$ cat config.mk
export PLATFORM = asap7
export DESIGN_NAME = count_monitor_flat
export DESIGN_NICKNAME = d
export VERILOG_FILES = /design/src/rtl/count_pkg.sv /design/src/rtl/count_monitor_if.sv /design/src/rtl/sat_counter.sv /design/src/rtl/count_monitor.sv /design/src/flat_wrapper.sv
export SDC_FILE = /design/constraint.sdc
export NUM_CORES = 1
export LEC_CHECK = 0
export ABC_CLOCK_PERIOD_IN_PS = 760
export BUFFER_PORTS_ARGS = -buffer_cell BUFx4_ASAP7_75t_R
export CAP_MARGIN = 25
export CORE_MARGIN = 0.75
export CORE_UTILIZATION = 45
export CORNER = WC
export CTS_BUF_LIST = BUFx2_ASAP7_75t_R
export DETAILED_ROUTE_END_ITERATION = 6
export PLACE_DENSITY = 0.68
export SLEW_MARGIN = 20
export SYNTH_ARGS = -nofsm -noshare
export SYNTH_HDL_FRONTEND = slang
export SYNTH_SLANG_ARGS = --single-unit
$ cat constraint.sdc
# times in ps, capacitances in fF
create_clock -name clk -period 760 [get_ports clk]
set_input_delay 76 -clock clk [delete_from_list [all_inputs] [get_ports clk]]
set_output_delay 76 -clock clk [all_outputs]
set_load 0.5 [all_outputs]
$ cat src/rtl/count_pkg.sv
// Shared definitions for the count_monitor block: FSM state encoding,
// default observed-count width and the counter direction encoding.
package count_pkg;

  localparam int WIDTH_DEF = 4;

  typedef enum logic [1:0] {
    ST_SYNC  = 2'd0,
    ST_TRACK = 2'd1,
    ST_FAULT = 2'd2
  } state_e;

  localparam logic CTL_UP   = 1'b0;
  localparam logic CTL_DOWN = 1'b1;

endpackage

$ cat src/rtl/count_monitor_if.sv
// Observation bundle between the counter side (master) and the monitor
// (slave). The master owns control/count; the monitor owns all results.
interface count_monitor_if import count_pkg::*; #(
  parameter int WIDTH = WIDTH_DEF,
  parameter int ERR_W = 8
);

  logic             control;
  logic [WIDTH-1:0] count;
  logic [WIDTH-1:0] expected;
  logic             locked;
  logic             err;
  logic [ERR_W-1:0] err_count;
  logic             wrap_up;
  logic             wrap_down;
  logic             fault;

  modport master (
    output control, count,
    input  expected, locked, err, err_count, wrap_up, wrap_down, fault
  );

  modport slave (
    input  control, count,
    output expected, locked, err, err_count, wrap_up, wrap_down, fault
  );

endinterface

$ cat src/rtl/sat_counter.sv
// Up-counter that sticks at all-ones instead of wrapping.
module sat_counter #(
  parameter int W = 8
) (
  input  logic         clk,
  input  logic         nrst,
  input  logic         inc_i,
  output logic [W-1:0] cnt_o
);

  logic [W-1:0] cnt_q;

  // advance on enable unless already saturated
  always_ff @(posedge clk or negedge nrst) begin
    if (!nrst) begin
      cnt_q <= '0;
    end else if (inc_i && (cnt_q != {W{1'b1}})) begin
      cnt_q <= cnt_q + W'(1);
    end
  end

  assign cnt_o = cnt_q;

endmodule

$ cat src/rtl/count_monitor.sv
// Passive checker for a WIDTH-bit up/down counter. Predicts the next count
// from the last sampled count/direction, flags and tallies mismatches,
// reports wraps and latches a sticky fault after MAX_CONSEC errors in a row.
//
//   state    | meaning
//   ---------+---------------------------------------------------------
//   ST_SYNC  | first edge after reset: capture count/control, no check
//   ST_TRACK | compare every edge, resync by capturing observed value
//   ST_FAULT | sticky fault; still compares and tallies, no wrap pulses
module count_monitor import count_pkg::*; #(
  parameter int WIDTH      = WIDTH_DEF,
  parameter int ERR_W      = 8,
  parameter int MAX_CONSEC = 3
) (
  input  logic            clk,
  input  logic            nrst,
  count_monitor_if.slave  mon
);

  localparam logic [WIDTH-1:0] CNT_MAX    = {WIDTH{1'b1}};
  localparam logic [3:0]       CONSEC_LIM = 4'(MAX_CONSEC);

  state_e           state_q, state_d;
  logic [WIDTH-1:0] cnt_q;
  logic             ctl_q;
  logic [3:0]       consec_q, consec_d;
  logic             err_q, err_d;
  logic             wrap_up_q, wrap_up_d;
  logic             wrap_down_q, wrap_down_d;
  logic [WIDTH-1:0] pred;
  logic             mismatch;
  logic [3:0]       consec_inc;

  // next count implied by last sample, modulo 2^WIDTH
  always_comb begin
    if (ctl_q == CTL_DOWN) begin
      pred = cnt_q - WIDTH'(1);
    end else begin
      pred = cnt_q + WIDTH'(1);
    end
  end

  assign mismatch   = (state_q != ST_SYNC) && (mon.count != pred);
  assign consec_inc = consec_q + 4'd1;

  // FSM next state and per-edge result flags
  always_comb begin
    state_d     = state_q;
    consec_d    = consec_q;
    err_d       = 1'b0;
    wrap_up_d   = 1'b0;
    wrap_down_d = 1'b0;
    case (state_q)
      ST_SYNC: begin
        consec_d = '0;
        state_d  = ST_TRACK;
      end
      ST_TRACK: begin
        if (mismatch) begin
          err_d    = 1'b1;
          consec_d = consec_inc;
          if (consec_inc >= CONSEC_LIM) begin
            state_d = ST_FAULT;
          end
        end else begin
          consec_d    = '0;
          wrap_up_d   = (ctl_q == CTL_UP) && (cnt_q == CNT_MAX) &&
                        (mon.count == '0);
          wrap_down_d = (ctl_q == CTL_DOWN) && (cnt_q == '0) &&
                        (mon.count == CNT_MAX);
        end
      end
      ST_FAULT: begin
        // consec is irrelevant once faulted; only the tally keeps moving
        err_d = mismatch;
      end
      default: begin
        state_d = ST_SYNC;
      end
    endcase
  end

  // state, sample capture and registered result pulses
  always_ff @(posedge clk or negedge nrst) begin
    if (!nrst) begin
      state_q     <= ST_SYNC;
      cnt_q       <= '0;
      ctl_q       <= 1'b0;
      consec_q    <= '0;
      err_q       <= 1'b0;
      wrap_up_q   <= 1'b0;
      wrap_down_q <= 1'b0;
    end else begin
      state_q     <= state_d;
      cnt_q       <= mon.count;
      ctl_q       <= mon.control;
      consec_q    <= consec_d;
      err_q       <= err_d;
      wrap_up_q   <= wrap_up_d;
      wrap_down_q <= wrap_down_d;
    end
  end

  sat_counter #(
    .W (ERR_W)
  ) u_err_cnt (
    .clk   (clk),
    .nrst  (nrst),
    .inc_i (err_d),
    .cnt_o (mon.err_count)
  );

  assign mon.expected  = (state_q == ST_SYNC) ? cnt_q : pred;
  assign mon.locked    = (state_q == ST_TRACK);
  assign mon.fault     = (state_q == ST_FAULT);
  assign mon.err       = err_q;
  assign mon.wrap_up   = wrap_up_q;
  assign mon.wrap_down = wrap_down_q;

endmodule

$ cat src/flat_wrapper.sv
// flat-port wrapper written by rule: the top's interface ports become plain ports
module count_monitor_flat import count_pkg::*;
#(
  parameter int WIDTH      = WIDTH_DEF,
  parameter int ERR_W      = 8,
  parameter int MAX_CONSEC = 3
)
  (clk, nrst, mon_control, mon_count, mon_expected, mon_locked, mon_err, mon_err_count, mon_wrap_up, mon_wrap_down, mon_fault);
  count_monitor_if #(.WIDTH(WIDTH), .ERR_W(ERR_W)) mon_i ();
  input  logic clk;
  input  logic nrst;
  input wire logic [$bits(mon_i.control)-1:0] mon_control;
  input wire logic [$bits(mon_i.count)-1:0] mon_count;
  output wire logic [$bits(mon_i.expected)-1:0] mon_expected;
  output wire logic [$bits(mon_i.locked)-1:0] mon_locked;
  output wire logic [$bits(mon_i.err)-1:0] mon_err;
  output wire logic [$bits(mon_i.err_count)-1:0] mon_err_count;
  output wire logic [$bits(mon_i.wrap_up)-1:0] mon_wrap_up;
  output wire logic [$bits(mon_i.wrap_down)-1:0] mon_wrap_down;
  output wire logic [$bits(mon_i.fault)-1:0] mon_fault;
  assign mon_i.control = mon_control;
  assign mon_i.count = mon_count;
  assign mon_expected = mon_i.expected;
  assign mon_locked = mon_i.locked;
  assign mon_err = mon_i.err;
  assign mon_err_count = mon_i.err_count;
  assign mon_wrap_up = mon_i.wrap_up;
  assign mon_wrap_down = mon_i.wrap_down;
  assign mon_fault = mon_i.fault;
  count_monitor #(.WIDTH(WIDTH), .ERR_W(ERR_W), .MAX_CONSEC(MAX_CONSEC)) u_core (.clk(clk), .nrst(nrst), .mon(mon_i));
endmodule
Word level (Yosys, flattened, before mapping)
Index checks and enable logic that the tools add are counted.

word-level totals
  bits in registers = 22
  output and inout bits = 17
  bits of input ports = 7

operators by class
  equality and inequality tests = 8
  muxes and demuxes = 13
  $lt $le $gt $ge = 1
  reductions and logical operators = 12
  bitwise gates (word level) = 2
  $add $sub $neg = 4

operators by type and width
  operator                                                           number
  two-way mux 4 bit                                                  3
  adder 4 x 1 -> 4 bit, second input constant                        2
  adder 8 x 1 -> 8 bit, second input constant                        1
  == test 4 bit, second input constant                               2
  logical NOT 4 bit                                                  2
  != test 8 bit, second input constant                               1
  case mux 4 bit (2 select lines)                                    1
  logical AND 1 bit                                                  6
  case mux 2 bit (3 select lines)                                    1
  two-way mux 1 bit                                                  5
  greater-or-equal comparator 4 x 2 -> 1 bit, second input constant  1
  two-way mux 2 bit                                                  2
  != test 2 x 1 -> 1 bit, second input constant                      2
  != test 4 bit                                                      1
  nonzero test 2 bit                                                 2
  subtractor 4 x 1 -> 4 bit, second input constant                   1
  AND reduction 3 bit                                                1
  == test 2 x 1 -> 1 bit, second input constant                      1
  == test 2 bit, second input constant                               1
  logical NOT 2 bit                                                  1
  NOT 1 bit                                                          2
  case mux 1 bit (2 select lines)                                    1

Logic depth before layout (Yosys ltp)
Gate-level depths: netlist (run 1).

  depth in word-level cells = 7
  gate-level depth with buffers = 8
  mapped depth without buffers = 6

By module
Synthesis (run 1) repeated with hierarchy kept, for this count alone.

second synthesis, totals
  cells, all modules = 115
  area total of the unflattened synthesis = 17.613 um^2

by module, submodules not included
  module         times used  area an instance (um^2)  cells an instance  seq. area each (um^2)
  count_monitor  1           11.693                   76                 5.307
  sat_counter    1           5.919                    39                 3.033

Least setup slack after synthesis (run 1)
OpenSTA, ideal clock, no wires.

  kind = reg-to-reg
  start = register u_core.cnt_q[0]
  end = register u_core.u_err_cnt.cnt_q[2], in the netlist u_core.u_err_cnt.cnt_o[2]
  setup slack = 259.5 ps
  data arrival time = 461.4 ps
  cell stages (with the launch flop) = 8
  setup time = 39.1 ps
  clock period less this slack = 500.5 ps
  path buffers = 1
  cell sequence = DFFASRHQNx1 -> FAx1 -> XNOR2x2 -> NAND2x1 -> AO211x2 -> BUFx6f -> AND4x1 -> XNOR2x1

between the ends
  cells in the longest elaborated chain, start to end = 7

ends and longest elaborated chain
  item                                                                      line                                      text
  start: declaration                                                        count_monitor.sv:24                       logic [WIDTH-1:0] cnt_q;
  start signal: assignment                                                  count_monitor.sv:95                       cnt_q <= mon.count;
  adder 4 x 1 -> 4 bit / subtractor 4 x 1 -> 4 bit (equally long branches)  count_monitor.sv:39, count_monitor.sv:37
  two-way mux 4 bit (*)                                                     count_monitor.sv:36                       if (ctl_q == CTL_DOWN) begin
  != test 4 bit (*)                                                         count_monitor.sv:43                       assign mismatch = (state_q != ST_SYNC) && (mon.count != pred);
  logical AND 1 bit (*)                                                     count_monitor.sv:43
  two-way mux 1 bit                                                         count_monitor.sv:59                       if (mismatch) begin
  case mux 1 bit (2 select lines) (*)                                       count_monitor.sv:53                       case (state_q)
  logical AND 1 bit (*)                                                     sat_counter.sv:17                         end else if (inc_i && (cnt_q != {W{1'b1}})) begin
  end signal: assignment                                                    sat_counter.sv:18                         cnt_q <= cnt_q + W'(1);
  end: declaration                                                          sat_counter.sv:11                         logic [W-1:0] cnt_q;

Every way passes the cells marked *; elsewhere a longest branch is shown, timed or not.
A chain may end at the register's enable or synchronous reset.

Final worst setup path (run 1)
  start = register u_core.cnt_q[0]
  end = register u_core.u_err_cnt.cnt_q[3], in the netlist u_core.u_err_cnt.cnt_o[3]

Same word-level chain as after synthesis.

==> results of run 1 <==
## cells in the final DEF (no fill, tap or decap), drive strengths merged, types with 4 or more instances in the layout
cell        n
AND2        7
AND4        6
AND5        5
AO21        6
AOI21       4
BUF        26
DFFASRHQN  22
INV        24
OR4         4
TIEHI      22
XNOR2      11
## kinds of logic (layout without fill, tap and decap cells)
group / Yosys count / count (layout) / share of synthesized area, %
flops: 22 / 22 / 45.5
other cells: 1 / 22 / 0.239
buf+inv: 27 / 50 / 8.35
simple gates: 37 / 37 / 21.3
compound gates: 16 / 16 / 11.0
fa+ha+maj: 1 / 1 / 1.11
xor+xnor: 14 / 14 / 12.5
## area by class of cell
type / count / area [um^2]
clock buffer: 3 / 0.219
fill: 227 / 16.8
inverter: 24 / 1.12
multi-input combinational: 68 / 8.41
sequential: 22 / 8.34
tap: 46 / 1.34
tie: 22 / 0.962
timing repair buffer: 23 / 2.35
## worst paths after layout
check                      cells after the start  slack, ps                 startpoint                         to
max                                            6        221            u_core.cnt_q[0]  u_core.u_err_cnt.cnt_o[3]
min                                            1          8                       nrst         u_core.mon.wrap_up
max reg2reg                                    6        221            u_core.cnt_q[0]  u_core.u_err_cnt.cnt_o[3]
min reg2reg                                    1         90  u_core.u_err_cnt.cnt_o[7]  u_core.u_err_cnt.cnt_o[7]
max in group asynchronous                      1        720                       nrst         u_core.consec_q[1]
min in group clk                               1          9                mon_control               u_core.ctl_q
## power by group through the flow
stage / registers (W) / logic (W) / clock network [W]
floorplan: 0.0000434 / 0.0000474 / 0
global placement: 0.0000456 / 0.0000604 / 0
detailed placement: 0.0000457 / 0.0000611 / 0
CTS: 0.0000450 / 0.0000613 / 0.0000110
global route: 0.0000459 / 0.0000645 / 0.0000119
finish: 0.0000449 / 0.0000609 / 0.0000108
## through the flow
step                utilization, %  worst slack [ps]  cells  area, um^2  hold WS, ps
CTS                           57.5               222    208        22.7         8.32
finish                        57.5               221    208        22.7         8.18
global placement              56.9               243    205        22.5         90.2
detailed placement            56.9               231    205        22.5         93.0
global route                  57.5               204    208        22.7         2.23
floorplan                        -               259    139        19.2         47.8
## per-layer routing
layer	vias to the layer above	track usage (%)	share of wire [%]	wire length (um)
M6	0	0	0	0
M5	0	2.36	3.7	11
M3	50	13.2	49	147
M1	456	-	-	-
M7	-	0	0	0
M2	648	14.4	39	116
M4	16	2.03	7.4	22
## flip-flops by register name, summed over array words and instances (netlist names)
register and count:
u_core.consec_q 4, u_core.mon.err 1, u_core.mon.wrap_down 1, u_core.ctl_q 1, u_core.mon.wrap_up 1, u_core.u_err_cnt.cnt_o 8
u_core.state_q 2, u_core.cnt_q 4
==> out/qor.yml, run 1 <==
cts_tree: "built"
tightest_slew_ps: 133
drive_above_1_share_pct: 31.5
gr-total-overflow: 0
crit_buf_inv: 0
initial_core_util_pct: 46.3
cts_resized: 0
critPathArrivalTime_ps: 582
pwr-share-comb_pct: 52.2
clk_latency_ps: 69
hold_violations: 0
end_kind: "register"
worstPathRequired_ps: 804
clock-sinks: 22
power.leakage_nw: 206
final_nets: 172
synth_most_common_cell: "DFFASRHQNx1"
slowest_delay_ps: 141
synthTopCellsByCount: "DFFASRHQNx1 (22), INVx1 (21), XNOR2x2 (8)"
routedWlPerCell_um: 1.43
hp-class: "in2async"
cp_slowest_cell: "DFFASRHQNx1"
ys.flop_type: "DFFASRHQNx1"
synth_top_area_share_pct: 45.5
die_y_um: 7.88
dieArea_um2: 62.1
routed_wl_um: 298
worstSetupStartpointType: "register"
io_buffers: 23
max_freq_mhz: 1860
grt_pass1_wl_um: 500
path_common_cell: "XNOR2x2"
drcViolationCount: 0
grt_pass1_vias: 1156
via_per_inst: 5.63
num_vias: 1170
seqPwrFrac_pct: 38.5
clk_pin_slew_worst_paths_ps: 55
die_w_um: 7.88
synthesis.area_um2: 18.3
p_total_w: 0.000117
async_reset_ff_share_pct: 100
place.gp.congestion: 0.519
finClkSkew_ps: 6.20
synthTopCellsByArea: "DFFASRHQNx1 (46%), XNOR2x2 (7.0%), INVx1 (5.0%)"
synth_seq_cells: 22
yosysSeqAreaShare_pct: 45.5
hpwl_um: 233
synth_top_area_cell: "DFFASRHQNx1"
max_cap_violations: 0
grt_max_degree: 23
core_area_um2: 39.6
finalMaxSlewViolations: 0
yosysUniqueCellTypes: 31
cts_hold_buf: 0
intPower_w: 0.0000749
syn-instance-count: 118
finalSetupTns_ps: 0
avgSynthCellArea_um2: 0.155
crit_type: "reg2reg"
finalSetupViolations: 0
drt_first_iter_violations: 19
p_per_area_mw_per_mm2: 5130
cts_buffers: 3
path_cells: "FAx1 -> XNOR2x2 -> NAND2x1 -> AO211x2 -> AND5x1 -> XNOR2x2"
yosysWarnings: 1
finalCriticalPeriod_ps: 539
critPathTopFamily: "flip-flops"
area_growth_pct: 24.1
fin_crit_sh_pct: 70.9
rsz0062_at_grt: "no"
drtAntennaViolNets: 0
maxSlewHeadroom_pct: 58.6
switching_share_pct: 35.6
status: "finished, final reports clean"
cts_root_buffer: "BUFx2"
cts_max_path_buffers: 2
n_antenna_cell: 0
fp-row-count: 23
cts_setup_buffers: 0
ir_drop_mv: 1.60
grt.total_usage_pct: 6.54
boundaryPins: 24
pwr-share-clk_pct: 9.3
h-tree-depth: 1
worstPathMaxFanout: 14
drtPass1Iterations: 4
p_sw_w: 0.0000415
(Power assumes the default switching activity.)
==> run 2: changes to the inputs <==
ABC_CLOCK_PERIOD_IN_PS = 544   (was 760)
clock period = 544 ps   (was 760 ps; I/O delays follow)
==> out/qor.yml, run 2 (synthesis results as in run 1) <==
cts_tree: "built"
hpwl_um: 237  # +1.9%
finalSetupViolations: 0  # unchanged
drcViolationCount: 0  # unchanged
grt_pass1_wl_um: 507  # +1.4%
clk_pin_slew_worst_paths_ps: 52  # -3 ps
p_per_area_mw_per_mm2: 6980  # +36%
ir_drop_mv: 2.28  # +43%
grt_max_degree: 23  # unchanged
place_inst: 208  # +1.5%
crit_type: "reg2out"
core_area_um2: 39.6  # unchanged
place.gp.congestion: 0.499  # -3.8%
cts_setup_buffers: 0  # unchanged
num_vias: 1245  # +6.4%
h-tree-depth: 1  # unchanged
drive_above_1_share_pct: 35.1  # +3.6 points
largest_reg_flops: 8  # unchanged
finalNonFillerCells: 217  # +4.3%
gr-total-overflow: 0  # unchanged
fp-row-count: 23  # unchanged
routed_wl_um: 297  # -0.34%
power.leakage_nw: 215  # +4.1%
finalCriticalPeriod_ps: 502
drt_first_iter_violations: 16  # -3
routedWlPerCell_um: 1.37  # -4.5%
drtAntennaViolNets: 0  # unchanged
rr_startpoint: "u_core.cnt_q[0]"
clock-sinks: 22  # unchanged
critPathArrivalTime_ps: 448  # -134 ps
die_y_um: 7.88  # unchanged
post-route-util_pct: 59.1  # +1.7 points
fin_crit_sh_pct: 92.3
nFillCells: 216  # -4.8%
rsz0062_at_grt: "no"
boundaryPins: 24  # unchanged
die_w_um: 7.88  # unchanged
finClkSkew_ps: 6.10  # -0.0971 ps
final_cell_mix: "BUFx4 (23), DFFASRHQNx1 (22), TIEHIx1 (22), INVx1 (21), BUFx2 (12)"
grt_pass1_vias: 1196  # +3.5%
finalSetupTns_ps: 0  # unchanged
finalMaxSlewViolations: 0  # unchanged
area_growth_pct: 27.7
layout_commonest_cell: "BUFx4"
hold_violations: 0  # unchanged
worstSetupStartpointType: "register"
startpoint: "u_core.cnt_q[0]"
p_total_w: 0.000163  # +40%
max_cap_violations: 0  # unchanged
maxSlewHeadroom_pct: 58.5  # -0.081 points
cts_max_path_buffers: 2  # unchanged
cts_buffers: 3  # unchanged
drtPass1Iterations: 4  # unchanged
dieArea_um2: 62.1  # unchanged
cts_root_buffer: "BUFx2"
hp-class: "in2async"
status: "finished, final reports clean"
max_freq_mhz: 1990
tightest_slew_ps: 133  # +0.257 ps
final_nets: 181  # +5.2%
grt.total_usage_pct: 6.73  # +0.19 points
end_kind: "output pin"
via_per_inst: 5.74  # +2.0%
worstPathRequired_ps: 490  # -314 ps
worstPathMaxFanout: 5  # -9
n_antenna_cell: 0  # unchanged
clk_latency_ps: 68  # about the same
initial_core_util_pct: 46.3  # unchanged
io_buffers: 23  # unchanged
-- run 2: changes by cell type in the layout (fill, tap and decap cells not counted) --
cell / before / now
BUFx2: 3 / 12
-- run 2: worst paths after layout --
| kind | depth (start not counted) | slack (ps) | to |
|---|---|---|---|
| max | 6 | 42 | mon_expected[3] |
| min | 2 | 10 | u_core.mon.err |
| max reg2reg | 6 | 44 | u_core.u_err_cnt.cnt_o[3] |
| min reg2reg | 1 | 90 | u_core.u_err_cnt.cnt_o[2] |
| max in group asynchronous | 2 | 502 | u_core.u_err_cnt.cnt_o[2] |
| min in group clk | 2 | 15 | u_core.ctl_q |
-- run 2: report_power, final --
group          leakage [nW]  internal, W  switching (W)  total [W]
Sequential             53.2    0.0000493      0.0000132  0.0000625
Clock                  2.83   0.00000448      0.0000103  0.0000148
Combinational           159    0.0000515      0.0000345  0.0000862
Total                   215     0.000105      0.0000579   0.000163
-- run 2: cell type report --
class / count / area (um^2) / share of cell area, %
clock buffer: 3 / 0.219 / 0.935
inverter: 24 / 1.12 / 4.80
multi-input combinational: 68 / 8.41 / 36.0
sequential: 22 / 8.34 / 35.6
tap: 46 / 1.34 / 5.73
tie: 22 / 0.962 / 4.11
timing repair buffer: 32 / 3.00 / 12.8
-- run 2: worst max-delay path: stages, from the launching register on --
cell and delay, ps:
DFFASRHQNx1 110, BUFx2 50, INVx1 16, OR4x1 69
AO22x1 50, XOR2x2 51, BUFx4 33
-- run 2: what timing repair did --
action / in CTS / in global routing
hold buffers: 6 / 0
resized for setup: 0 / 0
endpoints found under the hold margin: 27 / 0
-- run 2: layer usage --
metal / vias up / track usage, % / routed length [um]
M2: 678 / 14.6 / 113
M6: 0 / 0 / 0
M1: 476 / - / -
M3: 73 / 14.0 / 148
M7: - / 0 / 0
M4: 18 / 1.96 / 27
M5: 0 / 2.29 / 8
-- run 2: stage by stage --
stage               area (um^2)  hold slack, ps  worst slack [ps]
finish                     23.4            10.1              41.7
global route               23.4            6.21              23.5
CTS                        23.4            9.70              40.0
detailed placement         22.7            73.1              50.8
global placement           22.7            72.9              58.2
floorplan                  19.2            26.2              43.5
==> run 3: changes to the inputs <==
==> constraint.sdc (replaced) <==
# times in ps, capacitances in fF
create_clock -name clk -period 544 [get_ports clk]
set_input_delay 81.6 -clock clk [delete_from_list [all_inputs] [get_ports clk]]
set_output_delay 81.6 -clock clk [all_outputs]
set_load 0.5 [all_outputs]
==> out/qor.yml, run 3 (synthesis results as in run 1) <==
status: "finished, final reports clean"
fin_crit_sh_pct: 96.0  # +3.7 points
clock-sinks: 22  # unchanged
initial_core_util_pct: 46.3  # unchanged
drive_above_1_share_pct: 33.1  # -2.0 points
drt_first_iter_violations: 15  # -1
n_antenna_cell: 0  # unchanged
routed-wl-m4_um: 30  # +11%
crit_type: "reg2out"
finalSetupViolations: 0  # unchanged
r2r-end: "u_core.u_err_cnt.cnt_o[3]"
layout_commonest_cell: "BUFx4"
final_cell_mix: "BUFx4 (23), DFFASRHQNx1 (22), TIEHIx1 (22), INVx1 (21), XNOR2x2 (8)"
routedWlPerCell_um: 1.39  # +1.7%
dieArea_um2: 62.1  # unchanged
critPathTopFamily: "flip-flops"
area_growth_pct: 25.9
hp-class: "in2async"
cts_tree: "built"
reg2regPathDepth: 7  # +1
worstPathMaxFanout: 4  # -1
rr_startpoint: "u_core.cnt_q[0]"
cts_root_buffer: "BUFx2"
grt_max_degree: 23  # unchanged
gr-total-overflow: 0  # unchanged
io_buffers: 23  # unchanged
r2r_setup_slack_ps: 31  # -13 ps
finalSetupTns_ps: 0  # unchanged
end_kind: "output pin"
boundaryPins: 24  # unchanged
cp_slowest_cell: "DFFASRHQNx1"
drtAntennaViolNets: 0  # unchanged
clk_latency_ps: 68  # about the same
critPathArrivalTime_ps: 441  # -7 ps
ir_drop_mv: 2.28  # about the same
via_per_inst: 5.79  # +0.96%
cts_buffers: 3  # unchanged
nFillCells: 215  # -0.46%
hold_violations: 0  # unchanged
top_layer: "M5"
p_per_area_mw_per_mm2: 7060  # +1.1%
die_w_um: 7.88  # unchanged
tightest_slew_ps: 134  # +1.36 ps
drcViolationCount: 0  # unchanged
place_area_um2: 22.7  # unchanged
hold_ws_ps: 14.6  # +4.49 ps
worstSetupStartpointType: "register"
maxSlewHeadroom_pct: 58.1  # -0.42 points
routed_wl_um: 295  # -0.67%
slowest_delay_ps: 109  # about the same
hpwl_um: 237  # unchanged
max_freq_mhz: 1920  # -3.8%
cts_max_path_buffers: 2  # unchanged
max_cap_violations: 0  # unchanged
num_vias: 1228  # -1.4%
grt.total_usage_pct: 6.69  # -0.037 points
route.m3.wl_um: 143  # -3.4%
drtPass1Iterations: 2  # -2
m2Wirelength_um: 109  # -3.5%
power.leakage_nw: 211  # -1.8%
finalMaxSlewViolations: 0  # unchanged
finalCriticalPeriod_ps: 522  # +19.9 ps
path_cells: "BUFx3 -> INVx2 -> OR4x1 -> AO22x1 -> XOR2x2 -> BUFx4"
crit_cells: 6  # unchanged
h-tree-depth: 1  # unchanged
die_y_um: 7.88  # unchanged
largest_reg_flops: 8  # unchanged
rsz0062_at_grt: "no"
finClkSkew_ps: 5.85  # -0.251 ps
design_area_um2: 23.1  # -1.4%
grt_pass1_vias: 1176  # -1.7%
place.gp.congestion: 0.499  # unchanged
place_inst: 208  # unchanged
grt_pass1_wl_um: 502  # -0.99%
core_area_um2: 39.6  # unchanged
worstPathRequired_ps: 462  # -27 ps
final_nets: 176  # -2.8%
crit_buf_inv: 3  # unchanged
finalNonFillerCells: 212  # -2.3%
clk_pin_slew_worst_paths_ps: 52  # about the same
fp-row-count: 23  # unchanged
[run 3: worst max path at each step]
| stage | start | endpoint | slack (ps) |
|---|---|---|---|
| 3_5_place_dp | u_core.cnt_q[0] | u_core.u_err_cnt.cnt_o[3] | 51 |
| 3_3_place_gp | u_core.cnt_q[0] | u_core.u_err_cnt.cnt_o[3] | 58 |
| 4_1_cts | u_core.cnt_q[0] | mon_expected[3] | 13 |
| 5_1_grt | u_core.ctl_q | mon_expected[3] | 4 |
| 6_report | u_core.ctl_q | mon_expected[3] | 22 |
| 2_1_floorplan | u_core.cnt_q[0] | u_core.u_err_cnt.cnt_o[2] | 43 |
[run 3: worst reg2reg max path, stage delays in order (launching register included)]
cell         delay [ps]
DFFASRHQNx1         103
BUFx3                39
FAx1                 78
XNOR2x2              73
NAND2x1              18
AO211x2              67
AND5x1               73
XNOR2x2              37
[run 3: report_power, final]
part	switching [W]	total, W	internal, W	leakage [nW]
registers	0.0000131	0.0000625	0.0000493	53.2
clock network	0.0000102	0.0000147	0.00000448	2.83
logic	0.0000343	0.0000857	0.0000512	155
total	0.0000577	0.000163	0.000105	211
[run 3: final cells by class]
type	count	area, um^2	share of cell area, %
sequential	22	8.34	36.2
tie	22	0.962	4.17
multi-input combinational	68	8.41	36.5
inverter	24	1.12	4.87
timing repair buffer	27	2.67	11.6
tap	46	1.34	5.82
clock buffer	3	0.219	0.948
[run 3: through the flow]
| step | utilization (%) | total power, W | setup slack [ps] |
|---|---|---|---|
| after floorplan | - | 0.000127 | 43.5 |
| after global placement | 57.5 | 0.000148 | 58.2 |
| after detailed placement | 57.5 | 0.000150 | 50.8 |
| after CTS | 58.0 | 0.000164 | 12.8 |
| after global routing | 58.3 | 0.000171 | 4.19 |
| final | 58.3 | 0.000163 | 21.8 |
[run 3: per-layer routing]
metal,vias up,global-route usage [%]
M4,15,1.96
M7,-,0
M5,0,2.58
M6,0,0
M2,678,14.4
M3,69,13.8
M1,466,-
[run 3: what timing repair did]
item                       4_1_cts  5_1_grt
setup buffers                    0        1
setup endpoints to repair        0        1
resized for setup                0        1
hold buffers                     0        0
